**src/rtl/mem_arb_pkg.sv**
```systemverilog
// Shared types and constants for the single-port RAM arbiter.
// The state enum, owner encodings and default bus widths.
package mem_arb_pkg;

    localparam int ADDR_W_DEF = 9;
    localparam int DATA_W_DEF = 32;

    localparam logic OWN_CPU = 1'b0;
    localparam logic OWN_DMA = 1'b1;

    typedef enum logic [1:0] {
        IDLE  = 2'd0,
        ISSUE = 2'd1,
        WAIT  = 2'd2,
        DONE  = 2'd3
    } arb_state_t;

endpackage

```
**src/rtl/mem_arb_fair_ctr.sv**
```systemverilog
// Saturating count of CPU wins taken while DMA waits; force_dma at the limit.
// Updates on the grant edge, so force_dma applies to the next arbitration.
module mem_arb_fair_ctr #(
    parameter int MAX_WAIT = 4
) (
    input  logic clock,
    input  logic reset,
    input  logic cpu_grant,
    input  logic dma_grant,
    input  logic dma_pending,
    output logic force_dma
);

    localparam int CW = $clog2(MAX_WAIT + 1);

    logic [CW-1:0] starve_cnt;

    always_ff @(posedge clock) begin
        if (reset) begin
            starve_cnt <= '0;
        end else if (dma_grant) begin
            starve_cnt <= '0;
        end else if (cpu_grant && dma_pending && (starve_cnt != CW'(MAX_WAIT))) begin
            starve_cnt <= starve_cnt + 1'b1;
        end
    end

    assign force_dma = (starve_cnt == CW'(MAX_WAIT));

endmodule

```
**src/rtl/mem_arbiter.sv**
```systemverilog
// Serialises CPU and DMA accesses onto one single-port RAM; CPU priority with DMA starvation guard.
// Write: strobe +1, ack +2. Read: strobe +1, ack +2+RD_LAT. Requests stay pending until acked.
module mem_arbiter
    import mem_arb_pkg::*;
#(
    parameter int ADDR_W       = ADDR_W_DEF,
    parameter int DATA_W       = DATA_W_DEF,
    parameter int RD_LAT       = 1,
    parameter int DMA_MAX_WAIT = 4
) (
    input  logic              clock,
    input  logic              reset,
    input  logic              cpu_req,
    input  logic              cpu_we,
    input  logic [ADDR_W-1:0] cpu_addr,
    input  logic [DATA_W-1:0] cpu_wdata,
    output logic              cpu_ack,
    output logic [DATA_W-1:0] cpu_rdata,
    input  logic              dma_req,
    input  logic              dma_we,
    input  logic [ADDR_W-1:0] dma_addr,
    input  logic [DATA_W-1:0] dma_wdata,
    output logic              dma_ack,
    output logic [DATA_W-1:0] dma_rdata,
    output logic              mem_read,
    output logic              mem_write,
    output logic [ADDR_W-1:0] mem_addr,
    output logic [DATA_W-1:0] mem_wdata,
    input  logic [DATA_W-1:0] mem_rdata,
    output logic              busy,
    output logic              owner
);

    localparam int WCW = $clog2(RD_LAT + 1);

    arb_state_t        state, state_nxt;
    logic              lat_we;
    logic [WCW-1:0]    wait_cnt;
    logic              force_dma;
    logic              grant_cpu, grant_dma, grant;
    logic              wait_last;
    logic              sel_we;
    logic [ADDR_W-1:0] sel_addr;
    logic [DATA_W-1:0] sel_wdata;
    logic              mem_read_nxt, mem_write_nxt, cpu_ack_nxt, dma_ack_nxt, busy_nxt;

    assign grant_dma = (state == IDLE) && dma_req && (!cpu_req || force_dma);
    assign grant_cpu = (state == IDLE) && cpu_req && !grant_dma;
    assign grant     = grant_cpu || grant_dma;
    assign sel_we    = grant_dma ? dma_we    : cpu_we;
    assign sel_addr  = grant_dma ? dma_addr  : cpu_addr;
    assign sel_wdata = grant_dma ? dma_wdata : cpu_wdata;
    assign wait_last = (wait_cnt == WCW'(RD_LAT - 1));

    mem_arb_fair_ctr #(.MAX_WAIT(DMA_MAX_WAIT)) u_fair (
        .clock       (clock),
        .reset       (reset),
        .cpu_grant   (grant_cpu),
        .dma_grant   (grant_dma),
        .dma_pending (dma_req),
        .force_dma   (force_dma)
    );

    always_ff @(posedge clock) begin
        if (reset) begin
            state     <= IDLE;
            busy      <= 1'b0;
            mem_read  <= 1'b0;
            mem_write <= 1'b0;
            cpu_ack   <= 1'b0;
            dma_ack   <= 1'b0;
        end else begin
            state     <= state_nxt;
            busy      <= busy_nxt;
            mem_read  <= mem_read_nxt;
            mem_write <= mem_write_nxt;
            cpu_ack   <= cpu_ack_nxt;
            dma_ack   <= dma_ack_nxt;
        end
    end

    always_comb begin
        state_nxt = state;
        case (state)
            IDLE:    if (grant) state_nxt = ISSUE;
            ISSUE:   state_nxt = lat_we ? DONE : WAIT;
            WAIT:    if (wait_last) state_nxt = DONE;
            DONE:    state_nxt = IDLE;
            default: state_nxt = IDLE;
        endcase
    end

    // Outputs are registered, so their next values are decoded from the next state.
    always_comb begin
        mem_read_nxt  = grant && !sel_we;
        mem_write_nxt = grant && sel_we;
        busy_nxt      = (state_nxt != IDLE);
        cpu_ack_nxt   = (state_nxt == DONE) && (owner == OWN_CPU);
        dma_ack_nxt   = (state_nxt == DONE) && (owner == OWN_DMA);
    end

    // mem_addr/mem_wdata double as the latched request fields.
    always_ff @(posedge clock) begin
        if (reset) begin
            lat_we    <= 1'b0;
            owner     <= OWN_CPU;
            mem_addr  <= '0;
            mem_wdata <= '0;
            wait_cnt  <= '0;
            cpu_rdata <= '0;
            dma_rdata <= '0;
        end else begin
            if (grant) begin
                lat_we    <= sel_we;
                owner     <= grant_dma;
                mem_addr  <= sel_addr;
                mem_wdata <= sel_wdata;
            end
            if (state == ISSUE) begin
                wait_cnt <= '0;
            end else if (state == WAIT) begin
                wait_cnt <= wait_cnt + 1'b1;
            end
            if ((state == WAIT) && wait_last) begin
                if (owner == OWN_DMA) dma_rdata <= mem_rdata;
                else                  cpu_rdata <= mem_rdata;
            end
        end
    end

endmodule

```
**config.mk**
```make
export PLATFORM = ihp-sg13g2
export DESIGN_NAME = mem_arbiter
export DESIGN_NICKNAME = d
export VERILOG_FILES = /design/src/rtl/mem_arb_pkg.sv /design/src/rtl/mem_arb_fair_ctr.sv /design/src/rtl/mem_arbiter.sv
export SDC_FILE = /design/constraint.sdc
export NUM_CORES = 1
export LEC_CHECK = 0
export ABC_AREA = 1
export BUFFER_PORTS_ARGS = -buffer_cell sg13g2_buf_2
export CAP_MARGIN = 20
export CORE_ASPECT_RATIO = 0.8
export CORE_MARGIN = 20
export CORE_UTILIZATION = 35
export DETAILED_ROUTE_END_ITERATION = 8
export GPL_ROUTABILITY_DRIVEN = 1
export SETUP_SLACK_MARGIN = 0.3
export SLEW_MARGIN = 20
export SYNTH_ARGS = -nofsm -noshare
export SYNTH_HDL_FRONTEND = slang
export SYNTH_HIERARCHICAL = 1
export SYNTH_SLANG_ARGS = --single-unit
```
**constraint.sdc**
```tcl
create_clock -name clock -period 1.4 [get_ports clock]
set_clock_uncertainty 0.05 [all_clocks]
set_input_delay 0.42 -clock clock [delete_from_list [all_inputs] [get_ports clock]]
set_output_delay 0.42 -clock clock [all_outputs]
set_load 0.02 [all_outputs]
```
# Word level (Yosys, flattened, before mapping)
# Index checks and enable logic that the tools add are counted.
dict set report totals {
  output_inout_bits 111
  regBits 118
  input_bits 120
  word_cells 53
}
dict set report op_classes {
  eq_ne 6
  bitwise_logic 2
  mux 7
  add_sub_neg 2
  n_reduce_logical 22
}
# op n
set op_table {}
lappend op_table {{32-bit two-way mux} 1}
lappend op_table {{1-bit logical AND} 11}
lappend op_table {{9-bit two-way mux} 1}
lappend op_table {{2-bit one-hot mux with 4 select lines} 1}
lappend op_table {{2-bit equality test (second input constant)} 3}
lappend op_table {{2-bit two-way mux} 2}
lappend op_table {{2-bit AND reduction} 2}
lappend op_table {{2-bit OR reduction} 2}
lappend op_table {{3-bit by 1-bit adder with 3-bit output (second input constant)} 1}
lappend op_table {{3-bit equality test (second input constant)} 1}
lappend op_table {{1-bit zero test} 3}
lappend op_table {{3-bit != test (second input constant)} 1}
lappend op_table {{2-bit by 1-bit equality test with 1-bit output (second input constant)} 1}
lappend op_table {{2-bit zero test} 1}
lappend op_table {{1-bit logical OR} 2}
lappend op_table {{1-bit two-way mux} 2}
lappend op_table {{1-bit NOT} 2}
lappend op_table {{2-bit nonzero test} 1}
lappend op_table {{1-bit adder (second input constant)} 1}

# Depth between registers and ports, before layout
# Gate-level depths: netlist (run 1).
dict set report logic_depth {
  ltp_word 10
  depth_mapped 12
  ltp_nobuf 10
}

# Hierarchy
# Netlist (run 1), hierarchy kept.
# module instances cells_per_inst seq_area_each_um2 area_each_um2
set by_module_without_submodules {}
lappend by_module_without_submodules {mem_arbiter 1 698 5633.7 10572.5}
lappend by_module_without_submodules {mem_arb_fair_ctr 1 21 147.0 306.6}

# Least setup slack after synthesis (run 1)
# No wires, ideal clock.
dict set report synth_path {
  kind {input -> register}
  start {input cpu_req}
  end {register u_fair.starve_cnt[2]}
  n_path_buf 3
  t_required_ns 1.232
  arrival_ns 1.146
  path_slack_ns 0.086
  stages 10
  setup_time_ns 0.118
  path_cell_list {buf_8 nand2_1 buf_2 buf_1 a21oi_1 nand2_2 nor2_2 nand2_1 nand2_1 nor2_1}
}
dict set report synth_between {
  elab_chain_len 7
  elab_cells_between_ends 9
  cone_classes {9 x reduce/logical}
}
# element line_no
set synth_lines {}
lappend synth_lines {{from (decl)} mem_arbiter.sv:13} ;# input logic cpu_req,
lappend synth_lines {{1-bit zero test} mem_arbiter.sv:47} ;# assign grant_dma = (state == IDLE) && dma_req && (!cpu_req || force_dma);
lappend synth_lines {{1-bit logical OR} mem_arbiter.sv:47}
lappend synth_lines {{1-bit logical AND} mem_arbiter.sv:47}
lappend synth_lines {{1-bit zero test} mem_arbiter.sv:48} ;# assign grant_cpu = (state == IDLE) && cpu_req && !grant_dma;
lappend synth_lines {{1-bit logical AND *} mem_arbiter.sv:48}
lappend synth_lines {{net grant_cpu} mem_arbiter.sv:40} ;# logic grant_cpu, grant_dma, grant;
lappend synth_lines {{1-bit logical AND * (2 in a row)} mem_arb_fair_ctr.sv:23} ;# end else if (cpu_grant && dma_pending && (starve_cnt != CW'(MAX_WAIT))) begin
lappend synth_lines {{to (signal assigned)} mem_arb_fair_ctr.sv:24} ;# starve_cnt <= starve_cnt + 1'b1;
lappend synth_lines {{to (decl)} mem_arb_fair_ctr.sv:16} ;# logic [CW-1:0] starve_cnt;
# Mark *: on every way through the listed nets, which the timed path passes. The rest lies on a longest branch.
# A chain may end at the register's enable or synchronous reset.

# Final worst setup path (run 1)
dict set report layout_path {
  start {register u_fair.starve_cnt[0]}
  end {register u_fair.starve_cnt[0]}
}
dict set report layout_between {
  elab_chain_len 7
  elab_cells_between_ends 10
  cone_classes {1 x add/sub; 2 x eq/ne; 7 x reduce/logical}
}
# element line_no
set layout_lines {}
lappend layout_lines {{3-bit equality test *} mem_arb_fair_ctr.sv:28} ;# assign force_dma = (starve_cnt == CW'(MAX_WAIT));
lappend layout_lines {{net force_dma} mem_arbiter.sv:39} ;# logic force_dma;
lappend layout_lines {{1-bit logical OR *} mem_arbiter.sv:47}
lappend layout_lines {{1-bit logical AND *} mem_arbiter.sv:47}
lappend layout_lines {{1-bit zero test} mem_arbiter.sv:48}
lappend layout_lines {{1-bit logical AND} mem_arbiter.sv:48}
lappend layout_lines {{1-bit logical AND (2 in a row)} mem_arb_fair_ctr.sv:23}
# Marked as above.

==> results.json, run 1 <==
{
  "outcome": "finished, violations left",
  "violations": "max-fanout violations",
  "setup_violations": 0,
  "n_tap_cell": 0,
  "overflow": 0,
  "cts.htree.levels": 5,
  "final_nets": 1430,
  "fp-row-count": 41,
  "hp-start": "reset",
  "slew_headroom_pct": 90.73,
  "crit_path_max_incr_delay_ps": 190,
  "synthTopCellsByArea": "dfrbpq_1, a21oi_1, nand3_1, nand2_1, inv_1",
  "fmax_ghz": 0.8477,
  "hold_viol": 0,
  "timing_worst_setup_path_type": "flop to flop",
  "ys.flop_type": "dfrbpq_1",
  "crit_path_frequent_cell": "buf_1",
  "pre_cts_slack_ps": 14.17,
  "max-vdd-ir-drop_mv": 12.71,
  "reg2reg_from": "u_fair/starve_cnt[0]",
  "synth_seq_area_share_pct": 53.14,
  "cts-root-buf": "buf_8",
  "synth_common_cells": "dfrbpq_1, inv_1, a21oi_1, nand2_1, nand3_1",
  "yosysTopAreaCell": "dfrbpq_1",
  "critPathBufInv": 10,
  "cts_tree": "built",
  "cpLargestDelayFamily": "buffers and inverters",
  "cap_viol_max_count": 0,
  "hp-class": "primary input to flop",
  "min_period_ps": 1180,
  "cts_sinks": 118,
  "grt.total_usage_pct": 8.841,
  "period_share_pct": 84.26,
  "diodes": 0,
  "coreArea_mm2": 0.03050,
  "wl_per_cell_um": 24.85,
  "ctsLongestPathBuffers": 3,
  "portBuffers": 230,
  "maxSlewViolCount": 0,
  "synth_warnings": 4,
  "syn_to_final_growth_pct": 83.81,
  "routed-wl-metal4_um": 660,
  "numCtsBuffers": 49,
  "crit_cells": 12,
  "dieArea_mm2": 0.04688,
  "timing.final.ws_setup_ps": 220.4,
  "path_max_fanout": 4,
  "via_per_inst": 5.108,
  "routed_wl_mm": 32.75,
  "rsz0062_at_grt": "true",
  "drc": 0,
  "place_hpwl_mm": 23.56,
  "synth_area_mm2": 0.01088,
  "routed-wl-metal3_mm": 11.99,
  "cp-start-kind": "flop",
  "ys_types": 21,
  "crit_start": "u_fair/starve_cnt[0]",
  "start_util_pct": 35.67,
  "holdWs_ps": 209.4,
  "cp.required_ps": 1590,
  "hold_buffers": 0,
  "setup-tns-final_ps": 0,
  "crit_arrival_ps": 1370,
  "slowest_stage": "dfrbpq_2",
  "place.gp.congestion": 0.5236,
  "wl_metal2_mm": 20.10,
  "grt_max_degree": 17,
  "grt_pass1_vias": 6701,
  "fill_cells": 1492,
  "drtIter0Drc": 323,
  "powerDensity_mw_per_mm2": 663.6,
  "p_leak_nw": 876.2,
  "die_w_um": 237.1,
  "critPathCaptureType": "flop",
  "drv_fanout": 1,
  "drive_gt1_share_pct": 43.10,
  "synth_top_area_share_pct": 53.14,
  "grt_antenna_before_repair": 0,
  "clkLatencyLatePin_ps": 360,
  "grt_pass1_wl_mm": 47.64,
  "cts.reportedPaths.clkPinSlew_ps": 20,
  "ant_nets": 0,
  "ios": 231,
  "path_cells": "nor3_2 > buf_1 > buf_1 > buf_1 > buf_1 > buf_1 > buf_1 > buf_1 > buf_1 > buf_1 > buf_1 > nor3_2",
  "avgSynthCellArea_um2": 15.13,
  "min_path_cells": 2,
  "yosysMostFrequentCell": "dfrbpq_1",
  "ys_seq_elements": 118,
  "netlist_instances": 719,
  "die_h_um": 197.7,
  "dr_total_vias": 6733,
  "drt-pass1-iter-count": 4,
  "reg2reg_depth": 12,
  "worst_pin_slew_ps": 232.4
}
[cells by family after synthesis]
family	count (synthesis)	synth area share [%]
AND/OR/NAND/NOR	242	19.50
buffers and inverters	179	12.34
AO/OA/AOI/OAI	177	14.76
flip-flops	118	53.14
other	2	0.1334
XOR/XNOR	1	0.1334
[power breakdown]
part,switching [W],internal (W),total (W)
Combinational,0.00134,0.00174,0.00309
Sequential,0.000214,0.00521,0.00542
Clock,0.00136,0.00340,0.00476
Total,0.00292,0.0104,0.0133
[stage by stage]
step                util [%]  power [W]  cell area (um2)  std cells
floorplan                  -   0.006389            11890        835
global placement       46.61   0.007079            14220       1122
detailed placement     46.61   0.007102            14220       1122
CTS                    61.52    0.01288            18760       1260
global route           65.56    0.01375            20000       1318
finish                 65.56    0.01327            20000       1318
[worst register-to-register path: stages (launching register included)]
cell and delay, ps:
dfrbpq_2 190, nor3_2 120, buf_1 90, buf_1 60
buf_1 60, buf_1 60, buf_1 60, buf_1 70
buf_1 60, buf_1 60, buf_1 60, buf_1 80
nor3_2 30
[metal layers]
layer	share of wire, %	vias up	GRT usage, %
Metal1	-	3556	-
Metal2	61	3047	23.95
Metal3	37	130	12.54
Metal4	2.0	0	0.03710
Metal5	0	-	0
[state kept, by name, summed over array words and instances (netlist names)]
name,count
mem_addr,9
u_fair/starve_cnt,3
lat_we,1
mem_write,1
dma_rdata,32
state,2
owner,1
mem_read,1
dma_ack,1
mem_wdata,32
wait_cnt,1
busy,1
cpu_rdata,32
cpu_ack,1
[area by class of cell]
type                            instances  area, um2  area share, %
Clock inverter                         10      54.43         0.2722
Tie cell                              118      856.4          4.283
Timing Repair Buffer                  489       6875          34.38
Sequential cell                       118       5986          29.93
Inverter                              114      638.7          3.194
Clock buffer                           49       1504          7.522
Multi-Input combinational cell        420       4082          20.42
[worst paths after layout]
check,to,slack [ps]
max,u_fair/starve_cnt[0],220
max reg2reg,u_fair/starve_cnt[0],220
min,state[1],210
min reg2reg,cpu_rdata[0],250
[placed cells by master (no fill, tap or decap)]
master / count
buf_1: 176
buf_8: 171
buf_2: 144
inv_1: 120
tiehi: 118
dfrbpq_2: 113
a21oi_1: 85
nand3_1: 84
o21ai_1: 66
nand2_2: 55
nand2_1: 45
nand4_1: 43
buf_16: 35
a21oi_2: 26
buf_4: 12
nor2_2: 5
dfrbpq_1: 5
inv_2: 3
nor3_2: 3
nor2_1: 3
inv_8: 1
nor2b_1: 1
nand2b_1: 1
nand3b_1: 1
xor2_1: 1
nor3_1: 1
[timing repair]
item,CTS,global route
setup buffers,79,58
pin swaps,47,53
gates resized for setup,319,117
endpoints found under the setup margin,189,211
cloned,0,0
(Power assumes the default switching activity.)
==> run 2: changes to the inputs <==
==> constraint.sdc (replaced) <==
create_clock -name clock -period 1.06 [get_ports clock]
set_clock_uncertainty 0.05 [all_clocks]
set_input_delay 0.318 -clock clock [delete_from_list [all_inputs] [get_ports clock]]
set_output_delay 0.318 -clock clock [all_outputs]
set_load 0.02 [all_outputs]
==> run 2 against run 1 <==
Sequential power rose by 32%. Largest cell class unchanged. The flow finishes with violations (max-fanout violations, negative setup slack). Via count fell by 1.7%. Register-to-register slack got worse by 340 ps. First-iteration DRC count fell by 8.0%. Sequential cell count did not move.
==> results.json, run 2 (synthesized netlist as in run 1, its figures left out) <==
{
  "outcome": "finished, violations left",
  "violations": "max-fanout violations, negative setup slack",
  "seqPwrFrac_pct": 40.4,
  "ios": 231,
  "cp-start-kind": "flop",
  "combPwrFrac_pct": 24.1,
  "reg2reg_depth": 13,
  "cap_viol_max_count": 0,
  "p_leak_nw": 871.8,
  "portBuffers": 230,
  "timing.final.ws_setup_ps": -122.3,
  "critPathCaptureType": "flop",
  "via_per_inst": 5.075,
  "timing_worst_setup_path_type": "flop to flop",
  "hold_viol": 0,
  "clkLatencyLatePin_ps": 360,
  "crit_path_max_incr_delay_ps": 180,
  "min_path_cells": 3,
  "cpLargestDelayFamily": "buffers and inverters",
  "powerDensity_mw_per_mm2": 863.7,
  "drc": 0,
  "crit_start": "u_fair/starve_cnt[2]",
  "wl_per_cell_um": 25.40,
  "numCtsBuffers": 49,
  "cts_sinks": 118,
  "p_int_w": 0.01384,
  "fp-row-count": 41,
  "ctsLongestPathBuffers": 3,
  "slowest_stage": "dfrbpq_2",
  "die_w_um": 237.1,
  "hp-class": "primary input to flop",
  "cts-root-buf": "buf_8",
  "start_util_pct": 35.67,
  "switchingPower_w": 0.003887,
  "syn_to_final_growth_pct": 88.71,
  "switching_share_pct": 21.92,
  "min_period_ps": 1182,
  "crit_cells": 13,
  "max-vdd-ir-drop_mv": 11.04,
  "grt_antenna_before_repair": 0,
  "cp.required_ps": 1250,
  "design_area_mm2": 0.02053,
  "fmax_ghz": 0.8458,
  "crit_path_frequent_cell": "buf_8",
  "worst_pin_slew_ps": 215.8,
  "reg_top3": "cpu_rdata: 32 flops, dma_rdata: 32 flops, mem_wdata: 32 flops",
  "path_cells": "inv_2 > nor3_2 > inv_2 > nand2_2 > nand3_1 > buf_2 > buf_8 > buf_8 > buf_8 > inv_4 > nor2_2 > o21ai_1 > a21oi_1",
  "die_h_um": 197.7,
  "grt_max_degree": 17,
  "final_common_cell": "buf_8",
  "drive_gt1_share_pct": 46.09,
  "reg2reg_from": "u_fair/starve_cnt[2]",
  "routed_wl_mm": 33.13,
  "rsz0062_at_grt": "true",
  "period_share_pct": 111.5,
  "ant_nets": 0,
  "critPathBufInv": 7,
  "maxSlewViolCount": 0,
  "setup_violations": 80,
  "drt-pass1-iter-count": 5,
  "setup-tns-final_ps": -4640,
  "power.share.clock_pct": 35.5,
  "n_tap_cell": 0,
  "mostFrequentLayoutCells": "buf_8, buf_2, buf_1",
  "drtIter0Drc": 297,
  "crit_arrival_ps": 1370,
  "path_max_fanout": 6,
  "place_hpwl_mm": 23.33,
  "drv_fanout": 1,
  "grt.total_usage_pct": 8.995,
  "cts.htree.levels": 5,
  "cts.reportedPaths.clkPinSlew_ps": 20,
  "overflow": 0,
  "diodes": 0,
  "cts_tree": "built",
  "final_nets": 1416,
  "fill_cells": 1391,
  "slew_headroom_pct": 91.39,
  "grt_pass1_wl_mm": 48.32,
  "coreArea_mm2": 0.03050,
  "dieArea_mm2": 0.04688,
  "dr_total_vias": 6618,
  "place.gp.congestion": 0.5473,
  "hp-start": "mem_rdata[13]",
  "grt_pass1_vias": 6730,
  "place_area_mm2": 0.01485
}
## run 2: timing repair
action | 4_1_cts | 5_1_grt
gates resized for setup | 322 | 88
setup buffers | 72 | 40
endpoints found under the setup margin | 227 | 229
gates cloned | 0 | 0
pin swaps | 54 | 45
hold buffers | 0 | 0
## run 2: cell type report
cell class,count,area [um2],area share [%]
clock buffers,49,1504,7.327
clock inverters,10,54.43,0.2651
inverters,114,647.7,3.155
multi-input cells,420,4090,19.92
flip-flops and latches,118,5984,29.15
tie cells,118,856.4,4.171
repair buffers,475,7394,36.01
## run 2: worst register-to-register path: cells and delay by family, from the launching register on
kind / cells / stage delay (ps)
AO/OA/AOI/OAI: 2 / 90
buffers and inverters: 7 / 450
flip-flops: 1 / 180
AND/OR/NAND/NOR: 4 / 280
## run 2: final timing paths
path              slack, ps              endpoint
hold reg to reg         250         cpu_rdata[26]
setup reg to reg       -120  u_fair/starve_cnt[1]
setup / recovery       -120  u_fair/starve_cnt[1]
hold / removal          120         cpu_rdata[13]
## run 2: routing by layer
layer / GRT usage (%) / wire, um / up-vias
Metal1: - / - / 3521
Metal2: 24.48 / 20240 / 2996
Metal3: 12.56 / 12270 / 101
Metal4: 0.1855 / 618 / 0
Metal5: 0 / 0 / -
## run 2: power groups by stage
| stage | Clock (W) | Combinational [W] | Sequential, W |
|---|---|---|---|
| after floorplan | 0 | 0.00132 | 0.00723 |
| after global placement | 0 | 0.00268 | 0.00699 |
| after detailed placement | 0 | 0.00271 | 0.00700 |
| after CTS | 0.00635 | 0.00388 | 0.00715 |
| after global routing | 0.00663 | 0.00456 | 0.00719 |
| final | 0.00629 | 0.00428 | 0.00716 |
## run 2: stage by stage
step | utilization, % | worst slack [ps] | hold WS (ps) | power [W] | cells
after global routing | 67.31 | -216.6 | 91.04 | 0.01839 | 1304
after CTS | 64.53 | -140.8 | 89.03 | 0.01739 | 1264
after global placement | 48.69 | -134.3 | 224.8 | 0.009666 | 1133
final | 67.31 | -122.3 | 116.9 | 0.01773 | 1304
after detailed placement | 48.69 | -162.3 | 227.1 | 0.009705 | 1133
after floorplan | - | -46.28 | 224.9 | 0.008554 | 835
==> run 3: changes to the inputs <==
--- a/config.mk
+++ b/config.mk
@@ -8,11 +8,14 @@
 export ABC_AREA = 1
 export BUFFER_PORTS_ARGS = -buffer_cell sg13g2_buf_2
 export CAP_MARGIN = 20
+export CELL_PAD_IN_SITES_DETAIL_PLACEMENT = 0
+export CELL_PAD_IN_SITES_GLOBAL_PLACEMENT = 1
 export CORE_ASPECT_RATIO = 0.8
 export CORE_MARGIN = 20
 export CORE_UTILIZATION = 35
 export DETAILED_ROUTE_END_ITERATION = 8
 export GPL_ROUTABILITY_DRIVEN = 1
+export PLACE_DENSITY_LB_ADDON = 0.1
 export SETUP_SLACK_MARGIN = 0.3
 export SLEW_MARGIN = 20
 export SYNTH_ARGS = -nofsm -noshare
==> constraint.sdc (replaced) <==
create_clock -name clock -period 1.06 [get_ports clock]
set_clock_uncertainty 0.05 [all_clocks]
set_input_delay 0.159 -clock clock [delete_from_list [all_inputs] [get_ports clock]]
set_output_delay 0.159 -clock clock [all_outputs]
set_load 0.02 [all_outputs]
==> run 3 against run 2 <==
Highest routed layer unchanged. Sequential share of layout area increased by 0.46 points. Cell count increased by 1.3%. Register-to-register slack improved by 80 ps. Largest cell class unchanged. The flow still finishes with violations (max-fanout violations, negative setup slack). Final area decreased by 1.5%. Via count decreased by 1.5%. Clock-buffer cell count increased by 1. Routed wire length decreased by 4.3%. Combinational power decreased by 5.4%. Die area unchanged. Critical endpoint is now mem_wdata[27].
==> results.json, run 3 (synthesized netlist as in run 1, its figures left out) <==
{
  "timing_worst_setup_path_type": "flop to flop",
  "cp-start-kind": "flop",
  "hp-class": "primary input to flop",
  "min_period_ps": 1105,
  "drive_gt1_share_pct": 40.27,
  "wl_metal2_mm": 17.44,
  "hold_viol": 0,
  "ios": 231,
  "fill_cells": 1494,
  "drt-pass1-iter-count": 4,
  "diodes": 0,
  "timing.final.ws_setup_ps": -45.28,
  "dr_total_vias": 6517,
  "grt_antenna_before_repair": 0,
  "place_hpwl_mm": 23.24,
  "coreArea_mm2": 0.03050,
  "grt_max_degree": 17,
  "die_w_um": 237.1,
  "routed-wl-metal4_um": 419,
  "cts_sinks": 118,
  "holdWs_ps": 19.26,
  "n_tap_cell": 0,
  "maxSlewViolCount": 0,
  "path_max_fanout": 6,
  "routed_wl_mm": 31.69,
  "portBuffers": 230,
  "mostFrequentLayoutCells": "buf_8, buf_2, buf_1",
  "outcome": "finished, violations left",
  "overflow": 0,
  "cts_tree": "built",
  "placed_cells": 1125,
  "p_leak_nw": 863.5,
  "crit_arrival_ps": 1290,
  "routed-wl-metal3_mm": 13.83,
  "drv_fanout": 1,
  "grt_pass1_wl_mm": 46.88,
  "place.gp.congestion": 0.5594,
  "final_cells": 1321,
  "die_h_um": 197.7,
  "period_share_pct": 104.3,
  "reg_top3": "cpu_rdata: 32 flops, dma_rdata: 32 flops, mem_wdata: 32 flops",
  "worst_pin_slew_ps": 231.4,
  "start_util_pct": 35.67,
  "cts.reportedPaths.clkPinSlew_ps": 20,
  "grt_pass1_vias": 6804,
  "clkLatencyLatePin_ps": 360,
  "syn_to_final_growth_pct": 85.89,
  "ctsLongestPathBuffers": 3,
  "dieArea_mm2": 0.04688,
  "fmax_ghz": 0.9047,
  "cap_viol_max_count": 0,
  "drc": 0,
  "via_per_inst": 4.933,
  "drtIter0Drc": 321,
  "powerDensity_mw_per_mm2": 864.9,
  "numCtsBuffers": 49,
  "wl_per_cell_um": 23.99,
  "grt.total_usage_pct": 8.721,
  "critPathCaptureType": "flop",
  "cp.required_ps": 1240,
  "violations": "max-fanout violations, negative setup slack",
  "slew_headroom_pct": 90.77,
  "final_common_cell": "buf_8",
  "final_nets": 1432,
  "fp-row-count": 41,
  "cts.htree.levels": 5,
  "rsz0062_at_grt": "true",
  "max-vdd-ir-drop_mv": 12.63,
  "cts-root-buf": "buf_8",
  "ant_nets": 0,
  "setup_violations": 50
}
run 3: critical path, stage by stage (launching register included):
cell      delay [ps]
dfrbpq_1         180
inv_2             30
nor3_2            70
inv_1             50
nand2_2           30
nand3_1          130
buf_4            150
buf_8             80
nand2_1           30
nand2_1           70
a21oi_1           80
run 3: through the flow:
stage	setup slack [ps]	instance area (um2)	util (%)	TNS, ps	total power (W)
finish	-45.28	20220	66.31	-871.9	0.01749
global route	-120.4	20220	66.31	-7136	0.01817
CTS	-20.83	19500	63.95	-380.2	0.01728
detailed placement	-107.6	14410	47.24	-1655	0.009580
global placement	-51.87	14390	47.17	-954.2	0.009553
floorplan	-0.8264	12010	-	-24.79	0.008492
run 3: cell type report:
class / count / area [um2] / share of cell area, %
Clock inverter: 10 / 54.43 / 0.2692
Timing Repair Buffer: 491 / 7274 / 35.97
Tie cell: 118 / 856.4 / 4.235
Clock buffer: 50 / 1511 / 7.474
Inverter: 114 / 624.2 / 3.086
Multi-Input combinational cell: 420 / 3915 / 19.36
Sequential cell: 118 / 5988 / 29.61
run 3: path summary, 6_finish.rpt:
check / from / endpoint / slack, ps / depth (start not counted)
worst max-delay path: u_fair/starve_cnt[2] / mem_wdata[27] / -50 / 10
worst min-delay path: cpu_wdata[14] / mem_wdata[14] / 20 / 5
worst max register to register: u_fair/starve_cnt[2] / mem_wdata[27] / -50 / 10
worst min register to register: dma_rdata[5] / dma_rdata[5] / 250 / 2
run 3: per-layer routing:
metal | global-route usage (%) | vias to the layer above | share of wire (%)
Metal1 | - | 3553 | -
Metal2 | 21.36 | 2901 | 55
Metal3 | 14.21 | 63 | 44
Metal4 | 0 | 0 | 1.3
Metal5 | 0 | - | 0
run 3: what timing repair did:
item,4_1_cts,5_1_grt
pin swaps,21,18
hold endpoints to repair,67,0
setup buffers,65,36
setup endpoints to repair,227,229
resized for setup,305,59
hold buffers,35,0
run 3: where the power goes:
part	internal, W	switching (W)
registers	0.00688	0.000289
logic	0.00235	0.00170
clock network	0.00450	0.00177
total	0.0137	0.00376
